File: src/rtl/fragment_pkt.sv
// -----------------------------------------------------------------------------
// fragment_pkt
//
// Transmit-side packet fragmenter. Captures one full packet (data, DFX address
// and ACK/SEQ/DFX control fields) from the send controller and writes it into
// the Aurora TX fragment FIFO as NUMBER_FRAG fragments of AURORA_WIDTH bits.
// Each fragment has a 9-bit header followed by the payload slice:
//   [1:0]   source router (ROUTER_ID)
//   [3:2]   destination router (captured with the packet)
//   [6:4]   fragment index
//   [7]     last-fragment flag
//   [8]     payload parity (FRAG_PARITY_EN) or 0
//   [255:9] payload; the final fragment carries the leftover packet bits,
//           zero-padded at the top
//
// Optional feature macro: FRAG_PARITY_EN
//   defined   -> bit [8] is the even-parity bit (XOR) of bits [255:9]
//   undefined -> bit [8] is tied to 0
//
// Ports:
//   clk             in   clock
//   rst             in   synchronous active-high reset
//   valid_pkt_send  in   packet present on pkt_send
//   pkt_send        in   packet to fragment (PKT_WIDTH)
//   dst_router      in   destination router ID (ROUTER_WIDTH)
//   ready_send_pkt  out  block is idle and can accept a packet
//   full_frag_fifo  in   TX fragment FIFO almost-full (one entry of margin)
//   wr_frag_fifo    out  fragment write strobe
//   frag_send       out  fragment data (AURORA_WIDTH)
//   pkt_sent        out  one-cycle pulse with the last fragment write
// -----------------------------------------------------------------------------
module fragment_pkt #(
    parameter int DATA_WIDTH   = 1024,
    parameter int ADDR_WIDTH   = 10,
    parameter int PKT_WIDTH    = 1041,
    parameter int ROUTER_WIDTH = 2,
    parameter int ROUTER_ID    = 0,
    parameter int AURORA_WIDTH = 256,
    parameter int NUMBER_FRAG  = 5
) (
    input  logic                    clk,
    input  logic                    rst,
    input  logic                    valid_pkt_send,
    input  logic [PKT_WIDTH-1:0]    pkt_send,
    input  logic [ROUTER_WIDTH-1:0] dst_router,
    output logic                    ready_send_pkt,
    input  logic                    full_frag_fifo,
    output logic                    wr_frag_fifo,
    output logic [AURORA_WIDTH-1:0] frag_send,
    output logic                    pkt_sent
);

    localparam int HDR_W     = 9;
    localparam int PAYLOAD_W = AURORA_WIDTH - HDR_W;
    localparam int CNT_W     = 3;
    localparam int EXT_W     = NUMBER_FRAG * PAYLOAD_W;
    localparam int PAD_W     = EXT_W - PKT_WIDTH;
    localparam int CTRL_W    = PKT_WIDTH - DATA_WIDTH - ADDR_WIDTH;
    localparam logic [CNT_W-1:0] LAST_IDX = CNT_W'(NUMBER_FRAG - 1);

    typedef enum logic [1:0] {
        S_IDLE,
        S_SEND,
        S_DONE
    } state_t;

    state_t                  r_state;
    logic [PKT_WIDTH-1:0]    r_pkt;
    logic [ROUTER_WIDTH-1:0] r_dst;
    logic [CNT_W-1:0]        r_cnt;
    logic                    r_wr;
    logic                    r_sent;
    logic [AURORA_WIDTH-1:0] r_frag;

    logic [EXT_W-1:0]        w_pkt_ext;
    logic [PAYLOAD_W-1:0]    w_payload;
    logic                    w_last;
    logic                    w_parity;
    logic [HDR_W-1:0]        w_header;

    // Packet is laid out control fields | DFX address | data from the MSB
    // down. Fragments cut straight across those field boundaries, so the
    // packet is simply zero-extended to a whole number of payload slices.
    assign w_pkt_ext = {{PAD_W{1'b0}},
                        r_pkt[PKT_WIDTH-1 -: CTRL_W],
                        r_pkt[DATA_WIDTH +: ADDR_WIDTH],
                        r_pkt[DATA_WIDTH-1:0]};

    assign w_payload = w_pkt_ext[int'(r_cnt) * PAYLOAD_W +: PAYLOAD_W];
    assign w_last    = (r_cnt == LAST_IDX);

`ifdef FRAG_PARITY_EN
    assign w_parity = ^w_payload;
`else
    assign w_parity = 1'b0;
`endif

    assign w_header = {w_parity, w_last, r_cnt, r_dst, ROUTER_WIDTH'(ROUTER_ID)};

    assign ready_send_pkt = (r_state == S_IDLE);
    assign wr_frag_fifo   = r_wr;
    assign frag_send      = r_frag;
    assign pkt_sent       = r_sent;

    always_ff @(posedge clk) begin
        if (rst) begin
            // NOTE: the capture registers are reset as well, so frag_send and
            // the packet copy never hold data from before the reset.
            r_state <= S_IDLE;
            r_pkt   <= '0;
            r_dst   <= '0;
            r_cnt   <= '0;
            r_wr    <= 1'b0;
            r_sent  <= 1'b0;
            r_frag  <= '0;
        end else begin
            unique case (r_state)
                S_IDLE: begin
                    r_wr   <= 1'b0;
                    r_sent <= 1'b0;
                    if (valid_pkt_send) begin
                        r_pkt   <= pkt_send;
                        r_dst   <= dst_router;
                        r_cnt   <= '0;
                        r_state <= S_SEND;
                    end
                end

                S_SEND: begin
                    // full is looked at one cycle ahead of the write, which is
                    // why the FIFO flags almost-full with one entry to spare.
                    if (!full_frag_fifo) begin
                        r_wr   <= 1'b1;
                        r_frag <= {w_payload, w_header};
                        if (w_last) begin
                            r_sent  <= 1'b1;
                            r_state <= S_DONE;
                        end else begin
                            r_cnt <= r_cnt + 1'b1;
                        end
                    end else begin
                        r_wr <= 1'b0;
                    end
                end

                S_DONE: begin
                    r_wr    <= 1'b0;
                    r_sent  <= 1'b0;
                    r_state <= S_IDLE;
                end

                default: begin
                    r_wr    <= 1'b0;
                    r_sent  <= 1'b0;
                    r_state <= S_IDLE;
                end
            endcase
        end
    end

endmodule
File: config.mk
export PLATFORM = ihp-sg13g2
export DESIGN_NAME = fragment_pkt
export DESIGN_NICKNAME = d
export VERILOG_FILES = /design/src/rtl/fragment_pkt.sv
export SDC_FILE = /design/constraint.sdc
export NUM_CORES = 2
export LEC_CHECK = 0
export BUFFER_PORTS_ARGS = -buffer_cell sg13g2_buf_1
export CELL_PAD_IN_SITES_DETAIL_PLACEMENT = 0
export CELL_PAD_IN_SITES_GLOBAL_PLACEMENT = 1
export CORE_ASPECT_RATIO = 0.7
export CORE_MARGIN = 35
export CORE_UTILIZATION = 34
export DETAILED_ROUTE_END_ITERATION = 8
export PLACE_DENSITY_LB_ADDON = 0.1
export SYNTH_ARGS = -nofsm -noshare
export SYNTH_HDL_FRONTEND = slang
export SYNTH_SLANG_ARGS = --single-unit
File: constraint.sdc
create_clock -name clk -period 1.1 [get_ports clk]
set_clock_uncertainty 0.1 [all_clocks]
set_input_delay 0.11 -clock clk [delete_from_list [all_inputs] [get_ports clk]]
set_output_delay 0.11 -clock clk [all_outputs]
set_load 0.01 [all_outputs]
File: ihp-sg13g2_excerpts/config.mk
# From ihp-sg13g2/config.mk (excerpt)
# The design's config.mk overrides what is set with ?=.
export DONT_USE_CELLS += \
sg13g2_lgcp_1 \
sg13g2_sighold \
sg13g2_slgcp_1 \
sg13g2_dfrbp_2
export MIN_ROUTING_LAYER    ?= Metal2
export MAX_ROUTING_LAYER    ?= Metal5
File: ihp-sg13g2_excerpts/tech.lef
# From ihp-sg13g2/lef/sg13g2_tech.lef (excerpt)
LAYER Metal2
  TYPE ROUTING ;
  DIRECTION VERTICAL ;
  PITCH 0.48 ;
  WIDTH 0.20 ;
END Metal2
LAYER Metal3
  TYPE ROUTING ;
  DIRECTION HORIZONTAL ;
  PITCH 0.42 ;
  WIDTH 0.20 ;
END Metal3
LAYER Metal4
  TYPE ROUTING ;
  DIRECTION VERTICAL ;
  PITCH 0.48 ;
  WIDTH 0.20 ;
END Metal4
LAYER Metal5
  TYPE ROUTING ;
  DIRECTION HORIZONTAL ;
  PITCH 0.42 ;
  WIDTH 0.20 ;
END Metal5
# From ihp-sg13g2/lef/sg13g2_stdcell.lef (excerpt)
SITE CoreSite
  CLASS CORE ;
  SIZE 0.48 BY 3.78 ;
END CoreSite
File: ihp-sg13g2_excerpts/setRC.tcl
# From ihp-sg13g2/setRC.tcl (excerpt)
# kohm/um and pF/um, for estimates until the routed wires are extracted.
set_layer_rc -layer Metal2 -resistance 2.53519E-03 -capacitance 1.69121E-04
set_layer_rc -layer Metal3 -resistance 1.54329E-03 -capacitance 1.82832E-04
set_layer_rc -layer Metal4 -resistance 6.31424E-04 -capacitance 1.66454E-04
set_layer_rc -layer Metal5 -resistance 6.84051E-04 -capacitance 8.57431E-05
set_wire_rc -signal -resistance 2.07259E-03 -capacitance 1.73072E-04
set_wire_rc -clock -resistance 2.48603E-03 -capacitance 1.44812E-04
File: ihp-sg13g2_excerpts/cells.lib
/* Excerpt of the cell library that the flow read, with its values unchanged. Cells: for some kinds
   of gate, the type with the most instances after synthesis. Some cells of the worst setup path
   after synthesis are included. Delay tables are given for some arcs of that path. Further tables
   are examples, with their first few index points only. Everything else is left out. */
/* ihp-sg13g2/lib/sg13g2_stdcell_typ_1p20V_25C.lib */
library (sg13g2_stdcell_typ_1p20V_25C) {
  delay_model : table_lookup;
  capacitive_load_unit (1,pf);
  leakage_power_unit : "1pW";
  time_unit : "1ns";
  voltage_unit : "1V";
  nom_temperature : 25;
  nom_voltage : 1.2;
  operating_conditions (sg13g2_stdcell_typ_1p20V_25C) {
    process : 1;
    temperature : 25;
    voltage : 1.2;
  }
  power_lut_template (POWER_7x7ds1) {
    variable_1 : input_transition_time;
    variable_2 : total_output_net_capacitance;
  }
  lu_table_template (TIMING_DELAY_7x7ds1) {
    variable_1 : input_net_transition;
    variable_2 : total_output_net_capacitance;
  }
  power_lut_template (passive_POWER_7x1ds1) {
    variable_1 : input_transition_time;
  }
  cell (sg13g2_a21oi_2) {
    area : 14.5152;
    cell_leakage_power : 228.946;
    pin (Y) {
      direction : "output";
      function : "!((A1*A2)+B1)";
      internal_power () {
        related_pin : "B1";
        rise_power (POWER_7x7ds1) {
          index_1 ("0.0186, 0.0966");
          index_2 ("0.001, 0.0468");
          values ( \
            "0.00431505, 0.00530775", \
            "0.00430171, 0.00487837" \
          );
        }
      }
    }
    pin (A1) {
      direction : "input";
      capacitance : 0.00581304;
    }
    pin (A2) {
      direction : "input";
      capacitance : 0.00608028;
    }
    pin (B1) {
      direction : "input";
      capacitance : 0.00564011;
    }
  }
  cell (sg13g2_and2_1) {
    area : 9.072;
    cell_leakage_power : 137.61;
    pin (X) {
      direction : "output";
      function : "(A*B)";
    }
    pin (A) {
      direction : "input";
      capacitance : 0.00254256;
    }
    pin (B) {
      direction : "input";
      capacitance : 0.00253612;
    }
  }
  cell (sg13g2_and2_2) {
    area : 10.8864;
    pin (X) {
      direction : "output";
      function : "(A*B)";
      timing () {
        related_pin : "B";
        timing_sense : positive_unate;
        timing_type : combinational;
        cell_rise (TIMING_DELAY_7x7ds1) {
          index_1 ("0.0186, 0.0966, 0.174, 0.3294, 0.6408, 1.263, 2.5074");
          index_2 ("0.001, 0.0468, 0.078, 0.1296, 0.216, 0.36, 0.6");
          values ( \
            "0.0863817, 0.164218, 0.208246, 0.280281, 0.400073, 0.599395, 0.931629", \
            "0.119986, 0.198528, 0.24261, 0.314469, 0.434329, 0.633674, 0.965843", \
            "0.144608, 0.224905, 0.269037, 0.341002, 0.460875, 0.660283, 0.993076", \
            "0.181627, 0.265615, 0.309697, 0.381248, 0.500942, 0.700111, 1.03208", \
            "0.235511, 0.327055, 0.370792, 0.442369, 0.561368, 0.760781, 1.09274", \
            "0.307934, 0.414085, 0.460001, 0.531162, 0.650285, 0.849322, 1.18049", \
            "0.403586, 0.532255, 0.582371, 0.656539, 0.775702, 0.97391, 1.30546" \
          );
        }
      }
    }
    pin (A) {
      direction : "input";
      capacitance : 0.00253864;
    }
    pin (B) {
      direction : "input";
      capacitance : 0.00255322;
    }
  }
  cell (sg13g2_buf_16) {
    area : 45.36;
    pin (X) {
      direction : "output";
      function : "A";
      timing () {
        related_pin : "A";
        timing_sense : positive_unate;
        timing_type : combinational;
        cell_rise (TIMING_DELAY_7x7ds1) {
          index_1 ("0.0186, 0.0966, 0.174, 0.3294, 0.6408, 1.263, 2.5074");
          index_2 ("0.001, 0.3744, 0.624, 1.0368, 1.728, 2.88, 4.8");
          values ( \
            "0.0559696, 0.129942, 0.174003, 0.246122, 0.366899, 0.567565, 0.901839", \
            "0.09361, 0.168776, 0.212744, 0.284899, 0.405533, 0.606663, 0.940961", \
            "0.118026, 0.195208, 0.238981, 0.311206, 0.431669, 0.632459, 0.966917", \
            "0.153532, 0.234971, 0.278392, 0.350112, 0.470125, 0.670778, 1.00496", \
            "0.20233, 0.294003, 0.336776, 0.408536, 0.527923, 0.72739, 1.06152", \
            "0.267844, 0.375442, 0.419163, 0.490642, 0.60992, 0.808407, 1.14129", \
            "0.357741, 0.487835, 0.534002, 0.609052, 0.728364, 0.926306, 1.25873" \
          );
        }
      }
    }
    pin (A) {
      direction : "input";
      capacitance : 0.0170499;
    }
  }
  cell (sg13g2_dfrbpq_1) {
    area : 48.9888;
    cell_leakage_power : 510.516;
    pin (Q) {
      direction : "output";
      function : "IQ";
    }
    pin (CLK) {
      direction : "input";
      capacitance : 0.00276968;
      internal_power () {
        rise_power (passive_POWER_7x1ds1) {
          index_1 ("0.0186, 0.0966, 0.174");
          values ( \
            "0.0110468, 0.0106605, 0.0106869" \
          );
        }
      }
    }
    pin (D) {
      direction : "input";
      capacitance : 0.00141962;
    }
    pin (RESET_B) {
      direction : "input";
      capacitance : 0.00508666;
    }
    ff (IQ,IQN) {
      clear : "RESET_B'";
      clocked_on : "CLK";
      next_state : "D";
    }
  }
  cell (sg13g2_nand2_1) {
    area : 7.2576;
    cell_leakage_power : 81.2456;
    pin (Y) {
      direction : "output";
      function : "!(A*B)";
    }
    pin (A) {
      direction : "input";
      capacitance : 0.00288593;
    }
    pin (B) {
      direction : "input";
      capacitance : 0.00297812;
    }
  }
}
* Word level (Yosys, flattened, before mapping)
Cells that the tools add are included.
W data, S select, Z words.
** Storage, ports and cells
- Register bits :: 1303
- Logic and storage cells :: 35
- Input bits :: 1047
** Cells by class
- Bitwise operators :: 2
- $add $sub $neg :: 1
- Multiply operators :: 1
- Shift operators :: 1
- Equal/unequal tests :: 6
- Reduce and logical (&&, ||, !) cells :: 8
- Muxes and demuxes :: 9
** Operators by type and width (number)
- $shiftx A1235 B12 Y247 :: 1
- $mul A3 B8 Y11 const B :: 1
- $mux W3 :: 3
- $ne A2 B2 Y1 const B :: 4
- $mux W2 :: 3
- $pmux W3 S2 :: 1
- $reduce_and A2 Y1 :: 3
- $pmux W2 S2 :: 1
- $reduce_and A4 Y1 :: 1
- $add A3 B1 Y3 const B :: 1
- $eq A3 B3 Y1 const B :: 1
- $reduce_and A3 Y1 :: 1
- $eq A2 B1 Y1 const B :: 1
- $logic_not A2 Y1 :: 1
- $not A1 Y1 :: 2
- $reduce_bool A2 Y1 :: 1
- $reduce_or A2 Y1 :: 1
- $mux W1 :: 1

* Logic depth before layout (Yosys ltp)
- Depth in word-level cells :: 4
- Gate-level depth with buffers :: 9

* Worst setup path before layout
No wires, ideal clock.
- Kind :: reg-to-reg
- Start :: register r_state[1]
- End :: register r_pkt[164]
- Setup time :: 0.128 ns
- Arrival time :: 0.951 ns
- Data required time :: 0.872 ns
- Clock period less this slack :: 1.179 ns
- Cell stages (with the launch flop) :: 10
- Path buffers :: 5
- Slack :: -0.079 ns
- Cells stage by stage :: dfrbpq_1 > buf_16 > nor2_2 > and2_2 > buf_8 > buf_16 > buf_16 > buf_16 > nand2_2 > a21oi_2
** Between the ends
- Word-level cells in the longest chain between the ends :: 2
** Ends and longest elaborated chain
- start, declared :: line 67 : state_t r_state;
- start signal, assigned :: line 109 : r_state <= S_IDLE;
- start signal, assigned :: line 125 : r_state <= S_SEND;
- start signal, assigned :: line 137 : r_state <= S_DONE;
- $logic_not A2 Y1
- via ready_send_pkt :: line 46 : output logic ready_send_pkt,
- $reduce_and A2 Y1 (no line)
- end signal, assigned :: line 122 : r_pkt <= pkt_send;
- end, declared :: line 68 : logic [PKT_WIDTH-1:0] r_pkt;
The timed path passes the listed nets, and every way through them passes these cells.
A chain may end at the register's enable or synchronous reset.

* Final worst setup path
- Start :: register r_state[0]
- End :: register r_pkt[414]
** Between the ends
- Word-level cells in the longest chain between the ends :: 2
** Ends and longest elaborated chain
- $logic_not A2 Y1 :: line 117 : unique case (r_state)
- $reduce_and A2 Y1 (no line)
Every way passes these cells.

* Use of the excerpt's cells after synthesis
** Cells by type
- dfrbpq_1 :: number 1303, total area 63832.4 um^2
- nand2_1 :: number 1144, total area 8302.7 um^2
- a21oi_2 :: number 980, total area 14224.9 um^2
- and2_1 :: number 218, total area 1977.7 um^2
- buf_16 :: number 140, total area 6350.4 um^2
- and2_2 :: number 1, total area 10.9 um^2
- types not in the excerpt (26) :: number 2191, total area 31723.0 um^2
- all cells :: number 5977, total area 126421.9 um^2

* Worst setup path after synthesis, arc by arc
No wires, ideal clock.
** Launch
- Kind :: reg-to-reg
- Launch clock arrival :: 0.0000 ns
** Arcs
- dfrbpq_1 :: arc CLK->Q, edge in and out rise->fall, input slew 0.0000 ns, load 0.0168 pF, cell delay 0.1839 ns
- buf_16 :: arc A->X, edge in and out fall->fall, input slew 0.0597 ns, load 0.0160 pF, cell delay 0.0853 ns
- nor2_2 :: arc A->Y, edge in and out fall->rise, input slew 0.0205 ns, load 0.0217 pF, cell delay 0.1017 ns
- and2_2 :: arc B->X, edge in and out rise->rise, input slew 0.1060 ns, load 0.0087 pF, cell delay 0.1362 ns
- buf_8 :: arc A->X, edge in and out rise->rise, input slew 0.0383 ns, load 0.0520 pF, cell delay 0.0855 ns
- buf_16 :: arc A->X, edge in and out rise->rise, input slew 0.0398 ns, load 0.1214 pF, cell delay 0.0901 ns
- buf_16 :: arc A->X, edge in and out rise->rise, input slew 0.0445 ns, load 0.1214 pF, cell delay 0.0924 ns
- buf_16 :: arc A->X, edge in and out rise->rise, input slew 0.0447 ns, load 0.0595 pF, cell delay 0.0802 ns
- nand2_2 :: arc B->Y, edge in and out rise->fall, input slew 0.0298 ns, load 0.0059 pF, cell delay 0.0477 ns
- a21oi_2 :: arc A1->Y, edge in and out fall->rise, input slew 0.0306 ns, load 0.0014 pF, cell delay 0.0477 ns
** At the end point
- Arrival time :: 0.9509 ns
- Data required time :: 0.8717 ns
- Slack :: -0.0792 ns

==> results by group <==
Status
  • Status: finished, violations left
  • Violations in the final reports: hold timing, setup timing

Synth
  • Synthesized flop and latch total: 1303
  • Ys Warns: 1
  • Largest area contributor in the netlist: dfrbpq_1
  • Commonest cells in the netlist: dfrbpq_1, nand2_1, nand2_2, a21oi_2, and2_1
  • Top cells by area, synth: dfrbpq_1, a21oi_2, nand2_2, nand2_1, mux4_1
  • Top-count cell post-synth: dfrbpq_1
  • Synth Flop Type: dfrbpq_1
  • Mapped Avg Cell Area: 21.2 µm²
  • Sequential area share after synthesis: 0.505
  • Synth top area share: 0.505
  • Post-Syn Area: 126000 µm²
  • Library cells used by synthesis: 32
  • Mapped Cells: 5977

CTS
  • Clock sink total: 1303
  • Clock Latency Late Sink: 0.41 ns
  • CTS tree: done
  • Clock-pin slew on the worst setup and hold paths: 0.03 ns
  • H-tree depth: 5
  • CTS root buf: buf_16
  • Max Root-Sink Buffers: 4
  • Num CTS Buffers: 204

STA
  • Max-slew violations: 0
  • TNS Setup: -198.11 ns
  • Crit path time final: about 1.3 ns
  • Pins over their fanout limit: 0
  • Final WS setup: -0.238 ns
  • Final setup vio count: 1303
  • Hold Slack: -0.0284 ns
  • Fmax: between 700 and 800 MHz
  • Unrepaired setup endpoints after global routing: yes
  • Rel. slew slack: 0.883
  • Final period util: 1.22
  • Final Hold Fails: 1
  • Tightest Pin Transition: 0.294 ns

Die
  • Die X: 799 µm
  • Core area: around 370000 µm²
  • Row Count: around 130
  • Die area: 463000 µm²
  • Die height: around 580 µm
  • I/O pin count: approximately 1300
  • Tapcell count: 0
  • Initial Utilization: 0.343

Worst setup path
  • Crit path max fanout: 7
  • Reg2Reg Depth: 11
  • Crit end category: flip-flop
  • R2r setup slk: -0.24 ns
  • Setup CP Type: reg -> reg
  • Worst r2r src: r_state[0]
  • Crit path required time: 1.28 ns
  • Reg-to-reg endpoint: r_pkt[414]
  • Startpoint types: flip-flop
  • Crit path DAT: 1.51 ns

Global routing
  • First-pass GRT wire length: 540000 µm
  • Gr usage total: 0.105
  • Number of global-route vias before repair: between 60000 and 70000
  • Grt ovf: 0
  • Initial antenna violation count: 21
  • Pin count of the biggest net entering global routing: 9

Detailed routing
  • DR DRC count: 0
  • Antenna-violating nets left: 0
  • Via/cell ratio: 5.31
  • Vias: about 57000
  • DRT Pass-1 Iters: 5
  • DRT iter0 DRCs: between 2000 and 3000
  • Wirelength, routed: 394000 µm
  • WL/cell: between 30 and 40 µm

Cells and area
  • Area Growth Syn to Fin: 46.7%
  • Post-layout util: 0.503
  • NumNets Final: 11700
  • Layout cell share with drive strength beyond 1: 0.299
  • Final cell count without fillers: between 10000 and 15000

Job
  • Max Cap Viol: 0

Power
  • Clock power share: 0.342
  • Max rail drop VDD: 37300 µV
  • Static Leak: approximately 13000 nW
  • Sw Pwr: 23.6 mW
  • Reg power frac: 0.533
  • PD cells: between 600 and 700 nW/µm²
  • Sw frac: 0.185
  • Internal Pwr Total: 104 mW
  • Combinational group share of total power: 0.125

Place
  • DP HPWL: 320000 µm
  • Routability cong.: 0.569
  • Inst Count DP: just over 9000
  • I/O Buffers: around 1300

Hold path
  • Cell count of the worst hold path: 5
  • Worst Hold Endpoint: r_state[0]
  • Hold crit path type: in -> reg
  • Hold_sp: rst
placed cells by master (no fill, tap or decap), drive strengths merged, types with 52 or more instances in the layout:
cell type,instances
a21oi,1114
mux2,105
dfrbpq,1303
dlygate4sd3,1259
tiehi,1303
and2,219
a21o,194
o21ai,57
mux4,195
buf,2612
nand2,2126
a221oi,52
power groups by stage:
| stage | Sequential (mW) | Combinational [mW] | Clock (mW) |
|---|---|---|---|
| after floorplan | 68.2 | 7.89 | 0 |
| after global placement | 68.5 | 11.2 | 0 |
| after detailed placement | 68.6 | 11.3 | 0 |
| after CTS | 68.1 | 14.9 | 44.1 |
| after global routing | 68.2 | 17.2 | 45.9 |
| final | 68.1 | 16.0 | 43.7 |
logic make-up (layout without fill, tap and decap cells):
logic type / after synthesis / count (layout) / share of synthesized area
AO/OA/AOI/OAI: 1417 / 1417 / 0.152
buffers and inverters: 558 / 3906 / 0.0996
flip-flops: 1303 / 1303 / 0.505
multiplexers: 300 / 300 / 0.0738
other: 2 / 1312 / 0.000115
AND/OR/NAND/NOR: 2397 / 2397 / 0.170
per-layer routing:
| metal | vias up | wire, µm | part of all wire | track usage |
|---|---|---|---|---|
| Metal1 | 29400 | - | - | - |
| Metal2 | 26300 | 210000 | 0.53 | 0.252 |
| Metal3 | 845 | 174000 | 0.44 | 0.171 |
| Metal4 | 24 | 10100 | 0.026 | 0.00435 |
| Metal5 | - | 168 | 0.00043 | 0 |
flip-flops by register name, summed over array words and instances, names as in the netlist:
name / count
r_dst: 2
pkt_sent: 1
r_cnt: 3
wr_frag_fifo: 1
r_pkt: 1041
frag_send: 253
r_state: 2
area by class of cell:
cell class                      instances  area [µm²]
Antenna cell                            6        32.7
Clock buffer                          213        9660
Clock inverter                          1        5.44
Fill cell                           20300      184000
Inverter                               34         185
Multi-Input combinational cell       4114       50800
Sequential cell                      1303       63800
Tie cell                             1306        9480
Timing Repair Buffer                 3658       51500
worst max path at each step:
stage | startpoint | to
after floorplan | r_state[0] | r_pkt[1003]
after global routing | r_state[1] | frag_send[146]
after detailed placement | valid_pkt_send | r_pkt[227]
after CTS | r_state[1] | frag_send[125]
final | r_state[0] | r_pkt[414]
after global placement | r_state[1] | frag_send[169]
worst max-delay path, cell delays in order, from the launching register on:
cell and delay [ns]:
dfrbpq_2 0.19, nor2_2 0.07, buf_2 0.09, nand2_2 0.11, buf_8 0.11, buf_16 0.08
buf_16 0.10, buf_16 0.08, buf_16 0.08, buf_8 0.08, nand2_1 0.05, a21oi_2 0.05
metrics by stage:
stage | cell area [µm²] | power (mW) | worst slack [ns]
2_1_floorplan | 136000 | 76.1 | -0.0639
3_3_place_gp | 147000 | 79.8 | -0.384
3_5_place_dp | 148000 | 79.9 | -0.743
4_1_cts | 181000 | 127 | -0.343
5_1_grt | 185000 | 131 | -0.395
6_report | 185000 | 128 | -0.238
timing repair:
item | 4_1_cts | 5_1_grt
hold buffers | 1258 | 1
endpoints found under the hold margin | 1047 | 2
setup endpoints to repair | 1468 | 1486
resized for setup | 288 | 446
setup buffers | 40 | 66
pin swaps | 52 | 115
cloned | 0 | 0
No activity file was read; power rests on OpenSTA's default activity.
